===== src/rtl/game_pkg.sv =====
// Shared types and default sizing for the Flappy Bird game blocks.
// The bird and pipe datapaths reuse these defaults so the whole game scales together.
package game_pkg;

   typedef enum logic [1:0] {
      ST_IDLE = 2'd0,
      ST_ARM  = 2'd1,
      ST_PLAY = 2'd2,
      ST_DEAD = 2'd3
   } game_state_e;

   localparam int TICK_DIV_DEF  = 8;
   localparam int SCORE_W_DEF   = 7;
   localparam int DEAD_HOLD_DEF = 4;

endpackage


===== src/rtl/tick_divider.sv =====
// Game-tick divider: counts enabled cycles 0..DIV-1 and pulses on the terminal count.
// The count freezes while enable is low and returns to zero on clear.
module tick_divider
   import game_pkg::*;
#(
   parameter int DIV = TICK_DIV_DEF
) (
   input  logic clk,
   input  logic rst,
   input  logic clear,
   input  logic enable,
   output logic pulse
);

   localparam int CW = (DIV > 1) ? $clog2(DIV) : 1;
   localparam logic [CW-1:0] TERM = CW'(DIV - 1);

   logic [CW-1:0] cnt_q, cnt_d;

   always_comb begin
      cnt_d = cnt_q;
      if (clear) begin
         cnt_d = '0;
      end else if (enable) begin
         cnt_d = (cnt_q == TERM) ? '0 : cnt_q + CW'(1);
      end
   end

   always_ff @(posedge clk) begin
      if (rst) begin
         cnt_q <= '0;
      end else begin
         cnt_q <= cnt_d;
      end
   end

   assign pulse = enable & (cnt_q == TERM);

endmodule


===== src/rtl/game_flow_ctrl.sv =====
// Top-level game sequencer: owns game state, tick pacing, death merge, score and restart clear.
//   state | meaning
//   IDLE  | power-up / after reset, waiting for start
//   ARM   | one cycle, clearPlay pulse, score and tick counter cleared
//   PLAY  | game running, ticks issued, score counts pipes
//   DEAD  | bird died, score frozen, restart accepted after DEAD_HOLD cycles
module game_flow_ctrl
   import game_pkg::*;
#(
   parameter int TICK_DIV  = TICK_DIV_DEF,
   parameter int SCORE_W   = SCORE_W_DEF,
   parameter int DEAD_HOLD = DEAD_HOLD_DEF
) (
   input  logic               Clock,
   input  logic               Reset,
   input  logic               start,
   input  logic               edgeDeath,
   input  logic               pipeDeath,
   input  logic               pipePassed,
   output logic               tick,
   output logic               playing,
   output logic               dead,
   output logic               clearPlay,
   output logic [SCORE_W-1:0] score
);

   localparam logic [1:0] S_IDLE = ST_IDLE;
   localparam logic [1:0] S_ARM  = ST_ARM;
   localparam logic [1:0] S_PLAY = ST_PLAY;
   localparam logic [1:0] S_DEAD = ST_DEAD;

   localparam int HW = $clog2(DEAD_HOLD + 1);
   localparam logic [HW-1:0]      HOLD_DONE = HW'(DEAD_HOLD);
   localparam logic [SCORE_W-1:0] SCORE_MAX = '1;

   logic [1:0]         state_q, state_d;
   logic [SCORE_W-1:0] score_q, score_d;
   logic [HW-1:0]      hold_q,  hold_d;

   logic death;
   logic in_play;
   logic tick_en;
   logic hold_ok;

   assign death   = edgeDeath | pipeDeath;
   assign in_play = (state_q == S_PLAY);
   assign tick_en = in_play & ~death;
   assign hold_ok = (hold_q == HOLD_DONE);

   always_comb begin
      state_d = state_q;
      score_d = score_q;
      hold_d  = hold_q;
      case (state_q)
         S_IDLE: begin
            if (start) state_d = S_ARM;
         end
         S_ARM: begin
            state_d = S_PLAY;
            score_d = '0;
         end
         S_PLAY: begin
            // A death in the same cycle as a pipe pass must not award the point.
            if (death) begin
               state_d = S_DEAD;
               hold_d  = '0;
            end else if (pipePassed && (score_q != SCORE_MAX)) begin
               score_d = score_q + SCORE_W'(1);
            end
         end
         S_DEAD: begin
            if (!hold_ok) begin
               hold_d = hold_q + HW'(1);
            end else if (start) begin
               state_d = S_ARM;
            end
         end
         default: begin
            state_d = S_IDLE;
         end
      endcase
   end

   always_ff @(posedge Clock) begin
      if (Reset) begin
         state_q <= S_IDLE;
         score_q <= '0;
         hold_q  <= '0;
      end else begin
         state_q <= state_d;
         score_q <= score_d;
         hold_q  <= hold_d;
      end
   end

   tick_divider #(
      .DIV (TICK_DIV)
   ) u_tick_divider (
      .clk    (Clock),
      .rst    (Reset),
      .clear  (state_q == S_ARM),
      .enable (tick_en),
      .pulse  (tick)
   );

   assign playing   = in_play;
   assign dead      = (state_q == S_DEAD);
   assign clearPlay = (state_q == S_ARM);
   assign score     = score_q;

endmodule


===== config.mk =====
export PLATFORM = asap7
export DESIGN_NAME = game_flow_ctrl
export DESIGN_NICKNAME = d
export VERILOG_FILES = /design/src/rtl/game_pkg.sv /design/src/rtl/tick_divider.sv /design/src/rtl/game_flow_ctrl.sv
export SDC_FILE = /design/constraint.sdc
export NUM_CORES = 1
export LEC_CHECK = 0
export ABC_AREA = 1
export BUFFER_PORTS_ARGS = -buffer_cell BUFx2_ASAP7_75t_R
export CAP_MARGIN = 10
export CORE_MARGIN = 2
export CORE_UTILIZATION = 57
export CORNER = TC
export CTS_CLUSTER_DIAMETER = 30
export DETAILED_ROUTE_END_ITERATION = 7
export GPL_TIMING_DRIVEN = 0
export PLACE_DENSITY = 0.87
export SYNTH_ARGS = -nofsm -noshare
export SYNTH_HDL_FRONTEND = slang
export SYNTH_HIERARCHICAL = 1
export SYNTH_MINIMUM_KEEP_SIZE = 0
export SYNTH_SLANG_ARGS = --single-unit

===== constraint.sdc =====
# times in ps, capacitances in fF
create_clock -name Clock -period 310 [get_ports Clock]
set_input_delay 15.5 -clock Clock [delete_from_list [all_inputs] [get_ports Clock]]
set_output_delay 15.5 -clock Clock [all_outputs]
set_load 10 [all_outputs]

==> reports/metrics.cfg, run 1 <==
[sta]
maxSlewViolCount = 0
grt_setup_unrepaired = no
hold_viol = 0
worst_slew_margin_rel = 0.7610
final.period_utilization = 0.9623
finalClockSkew_ps = 3.010
post-route-min-period_ps = 298.3
max_clock_freq_mhz = 3352
final_critical_path_setup_slack_ps = 11.69
fin_setup_tns_ps = 0
worst_slew_pin_slew_ps = 76.49
setup_viol = 0

[floorplan]
die_outline_width_um = 9.182
io-pin-count = 17
core_area_um2 = 24.93
die-area_um2 = 84.31
initial_utilization = 0.6140
std_cell_rows = 18
die_h_um = 9.182

[run_status]
run_status = completed

[global_routing]
grt_first_pass_wirelength_um = 436
globalRoute.totalOverflow = 0
grt_usage = 0.03847
first_global_vias = 1011
pin_count_of_the_biggest_net_entering_global_routing = 10

[clock_tree]
post_cts_hold_buffer_count = 0
cts-root-buf = BUFx2_ASAP7_75t_R
clk_transition_reported_paths_ps = 27
ctsResizeCount = 0
clock_path_buffers = 2
cts_tree = done
clkLatencyLatePin_ps = 43
cts-buffers-inserted = 3
cts.htree.levels = 1
count_of_buffers_added_by_post_cts_timing_repair_for_setup = 0
clock_sink_count = 15

[flow_run]
cap_viol_max_count = 0

[worst_setup_path]
reg2reg_setup_slack_ps = 72
rr_startpoint = state_q[1]$_SDFFE_PP0P_
worst_r2r_path_depth = 6
r2r_end = score[5]$_SDFFE_PP0P_
worst_path_largest_cell_delay_ps = 82
critPathMaxFanout = 6
crit_arrival_ps = 283
path_cells = NOR2x2, AND2x2, NAND2x2, NOR2x1, BUFx2
crit_required_ps = 295
cp_slowest_cell = DFFHQNx1_ASAP7_75t_R
crit_path_end_kind = primary output
crit_path_start_kind = register
crit_type = reg2out

[finish]
final_common_cell = BUFx2_ASAP7_75t_R
post_route_cells_drive_above_1_share = 0.3310
utilization = 0.7146
layout-area-overhead-vs-synth_pct = 16.38
insertedDiodeCount = 0
most-common-layout-cells = BUFx2_ASAP7_75t_R, NAND2x1_ASAP7_75t_R, INVx1_ASAP7_75t_R, AOI21x1_ASAP7_75t_R, DFFHQNx1_ASAP7_75t_R
nets = 152

[synthesis]
mean_cell_area_of_the_mapped_netlist_um2 = 0.1225
post_synthesis_sequential_area_ratio = 0.2857
ys.warnings.count = 33
synth-seq-cells = 15
netlist_area_um2 = 15.31
synth_nets = 131
synth_instances = 125
synth_cell_types = 25

[placement]
input_output_buffers = 16
final_replace_weighted_congestion = 0.4970
dpl_worst_slack_ps = 64.66
final_hpwl_from_detailed_placement_um = 215.4

[route]
drtIter0Drc = 8
routed_via_density = 5.785
detailedRoute.firstPassIterationCount = 2
wl_per_cell_um = 1.398
remaining_drc_errors = 0
wirelength_um = 253
ant_nets = 0
vias = 1047

[power_and_ir_drop]
peakVddDrop_v = 0.005721
pwr_density_cell_mw_per_mm2 = 9135
p_leak_nw = 15.09

[min_path]
hold_end = u_tick_divider/cnt_q[1]$_SDFFE_PP0P_
hold_crit_class = in2reg
timing.hold.worst_path_depth = 4
worstHoldStart = Reset

where the power goes:
| group | internal (mW) | switching, mW |
|---|---|---|
| clock network | 0.0131 | 0.0182 |
| logic | 0.0176 | 0.0455 |
| registers | 0.0623 | 0.00600 |
flip-flops by register name (all words and copies together), names as in the netlist:
signal	cells
hold_q	3
score	7
state_q	2
u_tick_divider/cnt_q	3
kinds of logic after synthesis:
logic type / share of synthesized area
buffers and inverters: 0.08571
AND/OR/NAND/NOR: 0.3981
XOR/XNOR: 0.01048
AO/OA/AOI/OAI: 0.2200
flip-flops: 0.2857
worst max-delay path, delay by kind of cell, from the launching register on:
family / cells / cell delay [ps]
buffers and inverters: 1 / 37
DFF: 1 / 82
and+or+nand+nor: 4 / 118
worst max-delay path by stage:
stage	startpoint	endpoint	slack [ps]	cells after the start
3_5_place_dp	state_q[1]$_SDFFE_PP0P_	tick	65	5
3_3_place_gp	state_q[1]$_SDFFE_PP0P_	tick	66	5
4_1_cts	state_q[1]$_SDFFE_PP0P_	tick	11	5
6_report	state_q[1]$_SDFFE_PP0P_	tick	12	5
2_1_floorplan	score[6]$_SDFFE_PP0P_	score[5]$_SDFFE_PP0P_	54	6
5_1_grt	state_q[0]$_SDFFE_PP0P_	tick	4	6
per-layer routing:
| metal | wire length (µm) | track usage | vias up |
|---|---|---|---|
| M1 | - | - | 431 |
| M2 | 102 | 0.07890 | 565 |
| M3 | 128 | 0.07996 | 42 |
| M4 | 19 | 0.01889 | 9 |
| M5 | 2 | 0.007170 | 0 |
| M6 | 0 | 0 | 0 |
| M7 | 0 | 0 | - |
Yosys cell counts:
| cell | number | share of area |
|---|---|---|
| OAI21x1_ASAP7_75t_R | 7 | 0.053 |
| OR3x1_ASAP7_75t_R | 1 | 0.0057 |
| NAND3x2_ASAP7_75t_R | 1 | 0.019 |
| NOR2x2_ASAP7_75t_R | 7 | 0.067 |
| BUFx2_ASAP7_75t_R | 1 | 0.0048 |
| AO21x1_ASAP7_75t_R | 6 | 0.034 |
| INVx2_ASAP7_75t_R | 3 | 0.011 |
| NAND3x1_ASAP7_75t_R | 3 | 0.031 |
| AND2x2_ASAP7_75t_R | 6 | 0.034 |
| INVx1_ASAP7_75t_R | 15 | 0.043 |
| INVx5_ASAP7_75t_R | 1 | 0.0067 |
| BUFx6f_ASAP7_75t_R | 1 | 0.0095 |
| NAND2x1_ASAP7_75t_R | 16 | 0.091 |
| NOR2x1_ASAP7_75t_R | 14 | 0.080 |
| OA21x2_ASAP7_75t_R | 1 | 0.0067 |
| DFFHQNx1_ASAP7_75t_R | 15 | 0.29 |
| AND3x1_ASAP7_75t_R | 3 | 0.017 |
| XNOR2x2_ASAP7_75t_R | 1 | 0.010 |
| NOR3x1_ASAP7_75t_R | 1 | 0.010 |
| AOI21x1_ASAP7_75t_R | 15 | 0.11 |
| AND3x4_ASAP7_75t_R | 1 | 0.013 |
| INVx4_ASAP7_75t_R | 1 | 0.0057 |
| INVx3_ASAP7_75t_R | 1 | 0.0048 |
| NAND2x2_ASAP7_75t_R | 3 | 0.029 |
| AOI211x1_ASAP7_75t_R | 1 | 0.011 |
through the flow:
step	total power [mW]	hold WS, ps	std cells	cell area, µm²
after global routing	0.1682	9.348	181	17.82
after floorplan	0.1251	37.56	125	15.31
after detailed placement	0.1345	59.23	177	17.53
after global placement	0.1334	57.64	177	17.53
after CTS	0.1641	8.135	181	17.82
final	0.1628	9.354	181	17.82
final cells by class:
type	count	area (µm²)
Buffer	2	0.2187
Sequential cell	15	4.374
Fill cell	138	7.115
Timing Repair Buffer	16	1.166
Tap cell	36	1.050
Inverter	21	1.094
Multi-Input combinational cell	87	9.623
Clock buffer	4	0.2916
Power figures use the tool's default switching activity.
==> run 2: changes to the inputs <==
CTS_CLUSTER_SIZE = 24   (was not set)
clock period = 300 ps   (was 310 ps; I/O delays follow)
==> reports/metrics.cfg, run 2 (synthesized netlist as in run 1, its figures left out) <==
[clock_tree]
clk_transition_reported_paths_ps = 27  ; about the same
clock_path_buffers = 2  ; unchanged
clock_sink_count = 15  ; unchanged
clkLatencyLatePin_ps = 43  ; about the same
cts.htree.levels = 1  ; unchanged
cts_tree = done
cts-root-buf = BUFx2_ASAP7_75t_R
cts-buffers-inserted = 3  ; unchanged

[sta]
setup_viol = 0  ; unchanged
worst_slew_margin_rel = 0.7610  ; about the same
maxSlewViolCount = 0  ; unchanged
post-route-min-period_ps = 284.9
final.hold.worst_slack_ps = 8.665  ; -0.6894 ps
grt_setup_unrepaired = no
fin_setup_tns_ps = 0  ; unchanged
final.period_utilization = 0.9495
finalClockSkew_ps = 3.000  ; -0.01033 ps
worst_slew_pin_slew_ps = 76.48  ; -0.006714 ps
max_clock_freq_mhz = 3510
hold_viol = 0  ; unchanged

[floorplan]
die-area_um2 = 84.31  ; unchanged
io-pin-count = 17  ; unchanged
die_outline_width_um = 9.182  ; unchanged
core_area_um2 = 24.93  ; unchanged
initial_utilization = 0.6140  ; unchanged
std_cell_rows = 18  ; unchanged
die_h_um = 9.182  ; unchanged

[finish]
layout-area-overhead-vs-synth_pct = 17.14
insertedDiodeCount = 0  ; unchanged
final_cell_area_um2 = 17.93  ; +0.65%
post_route_cells_drive_above_1_share = 0.3493  ; +0.01828
most-common-layout-cells = BUFx2_ASAP7_75t_R, NAND2x1_ASAP7_75t_R, INVx1_ASAP7_75t_R, AOI21x1_ASAP7_75t_R, NOR2x1_ASAP7_75t_R
nets = 153  ; +0.66%
final_cell_count_no_fill = 182  ; +0.55%
largest_register_ffs = 7  ; unchanged
final_common_cell = BUFx2_ASAP7_75t_R
fill_cells = 133  ; -3.6%

[route]
wl_per_cell_um = 1.401  ; +0.24%
wirelength_um = 255  ; +0.79%
ant_nets = 0  ; unchanged
vias = 1049  ; +0.19%
routed_via_density = 5.764  ; -0.36%
m4_wirelength_um = 19  ; unchanged
m3_wirelength_um = 131  ; +2.3%
remaining_drc_errors = 0  ; unchanged
drtIter0Drc = 15  ; +7
route.layer.m2.wl_um = 101  ; -0.98%
detailedRoute.firstPassIterationCount = 2  ; unchanged

[power_and_ir_drop]
peakVddDrop_v = 0.006239  ; +9.1%
power.switching_fraction = 0.4255  ; -0.003083
power.share.clock = 0.190  ; -0.003
p_leak_nw = 15.32  ; +1.5%
net-switching-power_mw = 0.07242  ; +3.8%
internal_pwr_total_mw = 0.09778  ; +5.1%
pwr_density_cell_mw_per_mm2 = 9492  ; +3.9%
seq_power_share = 0.412  ; -0.007
combinational_share_of_power = 0.397  ; +0.009

[global_routing]
grt_first_pass_wirelength_um = 436  ; unchanged
first_global_vias = 1011  ; unchanged
globalRoute.totalOverflow = 0  ; unchanged
pin_count_of_the_biggest_net_entering_global_routing = 10  ; unchanged
grt_usage = 0.03847  ; unchanged

[placement]
place_inst = 177  ; unchanged
dpl_cell_area_um2 = 17.53  ; unchanged
final_hpwl_from_detailed_placement_um = 215.4  ; unchanged
input_output_buffers = 16  ; unchanged
final_replace_weighted_congestion = 0.4970  ; unchanged

[worst_setup_path]
crit_type = reg2out
critPathMaxFanout = 6  ; unchanged
crit_path_start_kind = register
crit_required_ps = 285  ; -10 ps
crit_arrival_ps = 270  ; -13 ps
crit_path_end_kind = primary output

[flow_run]
cap_viol_max_count = 0  ; unchanged

[run_status]
run_status = completed

[min_path]
hold_crit_class = in2reg

[run 2: cell count changes in the layout (fill, tap and decap cells not counted)]
cell / delta
DFFHQNx2_ASAP7_75t_R: +2
BUFx3_ASAP7_75t_R: +1
DFFHQNx1_ASAP7_75t_R: -2
[run 2: path summary, 6_finish.rpt]
kind	from	end	slack, ps	depth (start not counted)
hold / removal	Reset	u_tick_divider/cnt_q[1]$_SDFFE_PP0P_	9	4
setup / recovery	state_q[1]$_SDFFE_PP0P_	tick	15	5
setup reg to reg	score[1]$_SDFFE_PP0P_	score[5]$_SDFFE_PP0P_	62	6
hold reg to reg	score[6]$_SDFFE_PP0P_	score[6]$_SDFFE_PP0P_	62	1
[run 2: power groups by stage]
stage | combinational (mW) | clock, mW | sequential, mW
final | 0.0676 | 0.0324 | 0.0702
after floorplan | 0.0565 | 0 | 0.0728
after detailed placement | 0.0658 | 0 | 0.0732
after global routing | 0.0706 | 0.0350 | 0.0703
after global placement | 0.0648 | 0 | 0.0731
after CTS | 0.0659 | 0.0331 | 0.0706
[run 2: per-stage QoR]
step                setup slack, ps    util  power [mW]
floorplan                     44.09       -      0.1292
global placement              56.11  0.7029      0.1379
detailed placement            55.16  0.7029      0.1390
CTS                           1.484  0.7146      0.1696
global route                  8.477  0.7193      0.1758
finish                        15.14  0.7193      0.1702
[run 2: critical path: stages (launching register included)]
cell and delay [ps]:
DFFHQNx2_ASAP7_75t_R 77, NOR2x2_ASAP7_75t_R 34, AND2x2_ASAP7_75t_R 38, NAND2x2_ASAP7_75t_R 23, NOR2x1_ASAP7_75t_R 15, BUFx2_ASAP7_75t_R 37
[run 2: area by class of cell]
cell class	instances	area (µm²)	area share
repair buffers	17	1.254	0.06992
inverters	21	1.094	0.06098
flip-flops and latches	15	4.403	0.2455
clock buffers	4	0.2916	0.01626
multi-input cells	87	9.623	0.5366
well taps	36	1.050	0.05854
plain buffers	2	0.2187	0.01220
[run 2: what timing repair did]
action                                  4_1_cts  5_1_grt
endpoints found under the setup margin        0        1
setup buffers                                 0        1
gates resized for setup                       0        2
hold buffers                                  0        0
[run 2: metal layers]
layer,GRT usage,part of all wire
M7,0,0
M5,0.007170,0.0078
M6,0,0
M2,0.07890,0.40
M3,0.07996,0.51
M4,0.01889,0.075
==> run 3: changes to the inputs <==
CORE_UTILIZATION = 56   (was 57)
PLACE_DENSITY = 0.86   (was 0.87)
SYNTH_HIERARCHICAL = not set   (was 1)
SYNTH_MINIMUM_KEEP_SIZE = not set   (was 0)
==> reports/metrics.cfg, run 3 <==
[synthesis]
synth_nets = 130  ; -0.76%
netlist_area_um2 = 14.83  ; -3.1%
yosys.area_share.simple = 0.3746  ; -0.02346
fraction_of_the_mapped_netlist_area_in_compound_gates = 0.2330  ; +0.01304
postSynth.topFlopCell = DFFHQNx1_ASAP7_75t_R
share_of_synthesized_registers_carrying_an_async_set_or_reset = 0  ; unchanged
post_synthesis_sequential_area_ratio = 0.2950  ; +0.009271
synth-xor-area-share = 0.01082  ; +0.0003399
synth-adder-area-share = 0  ; unchanged
synth_top_area_frac = 0.2950  ; +0.009271
synth_instances = 124  ; -0.80%
dominant_combinational_cell_family_by_area_after_synthesis = simple AND/OR/NAND/NOR gates
synth-seq-cells = 15  ; unchanged
mean_cell_area_of_the_mapped_netlist_um2 = 0.1196  ; -2.4%
synth_area_leaders = DFFHQNx1_ASAP7_75t_R, AOI21x1_ASAP7_75t_R, NAND2x1_ASAP7_75t_R
synth_commonest_cells = INVx1_ASAP7_75t_R, AOI21x1_ASAP7_75t_R, DFFHQNx1_ASAP7_75t_R, NAND2x1_ASAP7_75t_R, NOR2x1_ASAP7_75t_R
ys.warnings.count = 1  ; -97%
synth.most_common_cell = INVx1_ASAP7_75t_R
yosys.area.top_type = DFFHQNx1_ASAP7_75t_R
synth_cell_types = 25  ; unchanged

[sta]
hold_viol = 0  ; unchanged
setup_viol = 0  ; unchanged
finalClockSkew_ps = 3.072  ; +0.07219 ps
final.hold.worst_slack_ps = 12.37  ; +3.702 ps
max_clock_freq_mhz = 3497  ; -0.38%
fin_setup_tns_ps = 0  ; unchanged
worst_slew_margin_rel = 0.7494  ; -0.01164
post-route-min-period_ps = 285.9  ; +1.089 ps
maxSlewViolCount = 0  ; unchanged
grt_setup_unrepaired = no
final.period_utilization = 0.9532  ; +0.003629
worst_slew_pin_slew_ps = 80.20  ; +3.725 ps

[worst_setup_path]
crit_arrival_ps = 271  ; about the same
critical_path_depth_in_cells = 6  ; +1
worst_r2r_path_depth = 6  ; unchanged
crit_path_start_kind = register
crit_path_end_kind = primary output
worst_path_largest_cell_delay_ps = 79  ; +2 ps
crit_buf_inv = 2  ; +1
crit_type = reg2out
critPathMaxFanout = 5  ; -1
path_cells = INVx4, NOR2x2, NAND2x2, NOR2x1, AND3x1, BUFx2
crit_required_ps = 285  ; about the same
cp_slowest_cell = DFFHQNx2_ASAP7_75t_R
worst_path_dominant_cell_family = simple AND/OR/NAND/NOR gates

[finish]
post_route_cells_drive_above_1_share = 0.3125  ; -0.03682
layout-area-overhead-vs-synth_pct = 17.89
final_cell_area_um2 = 17.48  ; -2.5%
most-common-layout-cells = BUFx2_ASAP7_75t_R, INVx1_ASAP7_75t_R, NAND2x1_ASAP7_75t_R, AOI21x1_ASAP7_75t_R
nets = 151  ; -1.3%
largest_register_ffs = 7  ; unchanged
utilization = 0.7086  ; -0.01067
final_common_cell = BUFx2_ASAP7_75t_R
insertedDiodeCount = 0  ; unchanged
fill_cells = 135  ; +1.5%

[route]
wirelength_um = 247  ; -3.1%
remaining_drc_errors = 0  ; unchanged
ant_nets = 0  ; unchanged
drtIter0Drc = 17  ; +2
vias = 1025  ; -2.3%
wl_per_cell_um = 1.372  ; -2.1%
detailedRoute.firstPassIterationCount = 2  ; unchanged
routed_via_density = 5.694  ; -1.2%

[min_path]
hold_crit_class = in2reg
timing.hold.worst_path_depth = 3  ; -1

[placement]
input_output_buffers = 15  ; -1
final_hpwl_from_detailed_placement_um = 207.2  ; -3.8%
final_replace_weighted_congestion = 0.5071  ; +2.0%
dpl_cell_area_um2 = 16.97  ; -3.2%

[power_and_ir_drop]
p_leak_nw = 14.88  ; -2.8%
p_total_mw = 0.1794  ; +5.4%
peakVddDrop_v = 0.004975  ; -20%
pwr_density_cell_mw_per_mm2 = 10260  ; +8.1%

[clock_tree]
cts-buffers-inserted = 3  ; unchanged
clock_sink_count = 15  ; unchanged
clkLatencyLatePin_ps = 44  ; about the same
count_of_buffers_added_by_post_cts_timing_repair_for_setup = 0  ; unchanged
clk_transition_reported_paths_ps = 29  ; +3 ps
cts_tree = done
clock_path_buffers = 2  ; unchanged
cts.htree.levels = 1  ; unchanged
cts-root-buf = BUFx2_ASAP7_75t_R

[run_status]
run_status = completed

[floorplan]
initial_utilization = 0.6011  ; -0.01295
io-pin-count = 17  ; unchanged
core_area_um2 = 24.67  ; -1.1%
die_h_um = 9.145  ; -0.40%
die_outline_width_um = 9.145  ; -0.40%
std_cell_rows = 18  ; unchanged
die-area_um2 = 83.63  ; -0.80%

[flow_run]
cap_viol_max_count = 0  ; unchanged

[global_routing]
grt_usage = 0.03784  ; -0.0006322
globalRoute.totalOverflow = 0  ; unchanged
grt_first_pass_wirelength_um = 429  ; -1.6%
pin_count_of_the_biggest_net_entering_global_routing = 10  ; unchanged
first_global_vias = 1013  ; +0.20%

[run 3: logic make-up (layout without fill, tap and decap cells)]
logic type / Yosys count / count (layout)
XOR/XNOR: 1 / 1
flip-flops: 15 / 15
AND/OR/NAND/NOR: 53 / 53
buffers and inverters: 24 / 44
AO/OA/AOI/OAI: 31 / 31
[run 3: worst paths after layout]
| check | start | to | slack (ps) |
|---|---|---|---|
| setup / recovery | state_q[0]$_SDFFE_PP0P_ | tick | 14 |
| hold / removal | Reset | hold_q[1]$_SDFFE_PP0P_ | 12 |
| setup reg to reg | score[0]$_SDFFE_PP0P_ | score[5]$_SDFFE_PP0P_ | 58 |
| hold reg to reg | score[6]$_SDFFE_PP0P_ | score[6]$_SDFFE_PP0P_ | 60 |
[run 3: what timing repair did]
| item | CTS | global route |
|---|---|---|
| endpoints found under the hold margin | 7 | 0 |
| resized for setup | 0 | 1 |
| setup endpoints to repair | 0 | 1 |
| hold buffers | 1 | 0 |
[run 3: cell type report]
class | instances | area [µm²] | area share
Inverter | 22 | 1.094 | 0.06255
Multi-Input combinational cell | 85 | 9.171 | 0.5246
Timing Repair Buffer | 16 | 1.166 | 0.06672
Buffer | 2 | 0.1895 | 0.01084
Sequential cell | 15 | 4.389 | 0.2510
Tap cell | 36 | 1.050 | 0.06005
Clock buffer | 4 | 0.4228 | 0.02419
[run 3: per-stage QoR]
stage	instances	setup WS, ps
after floorplan	124	44.17
after global placement	175	60.85
after detailed placement	175	58.96
after CTS	180	6.595
after global routing	180	2.198
final	180	14.05
[run 3: layer usage]
layer,routed length (µm),global-route usage
M3,126,0.07960
M6,0,0
M4,16,0.01653
M5,8,0.01291
M2,96,0.07336
M7,0,0
[run 3: worst min-delay path, delay by kind of cell]
kind	cells	cell delay (ps)
AO/OA/AOI/OAI	1	13
buffers and inverters	2	44
[run 3: power breakdown]
group          switching, mW  total, mW  internal (mW)
Clock                 0.0206     0.0449         0.0242
Sequential           0.00562     0.0702         0.0646
Combinational         0.0461     0.0643         0.0182
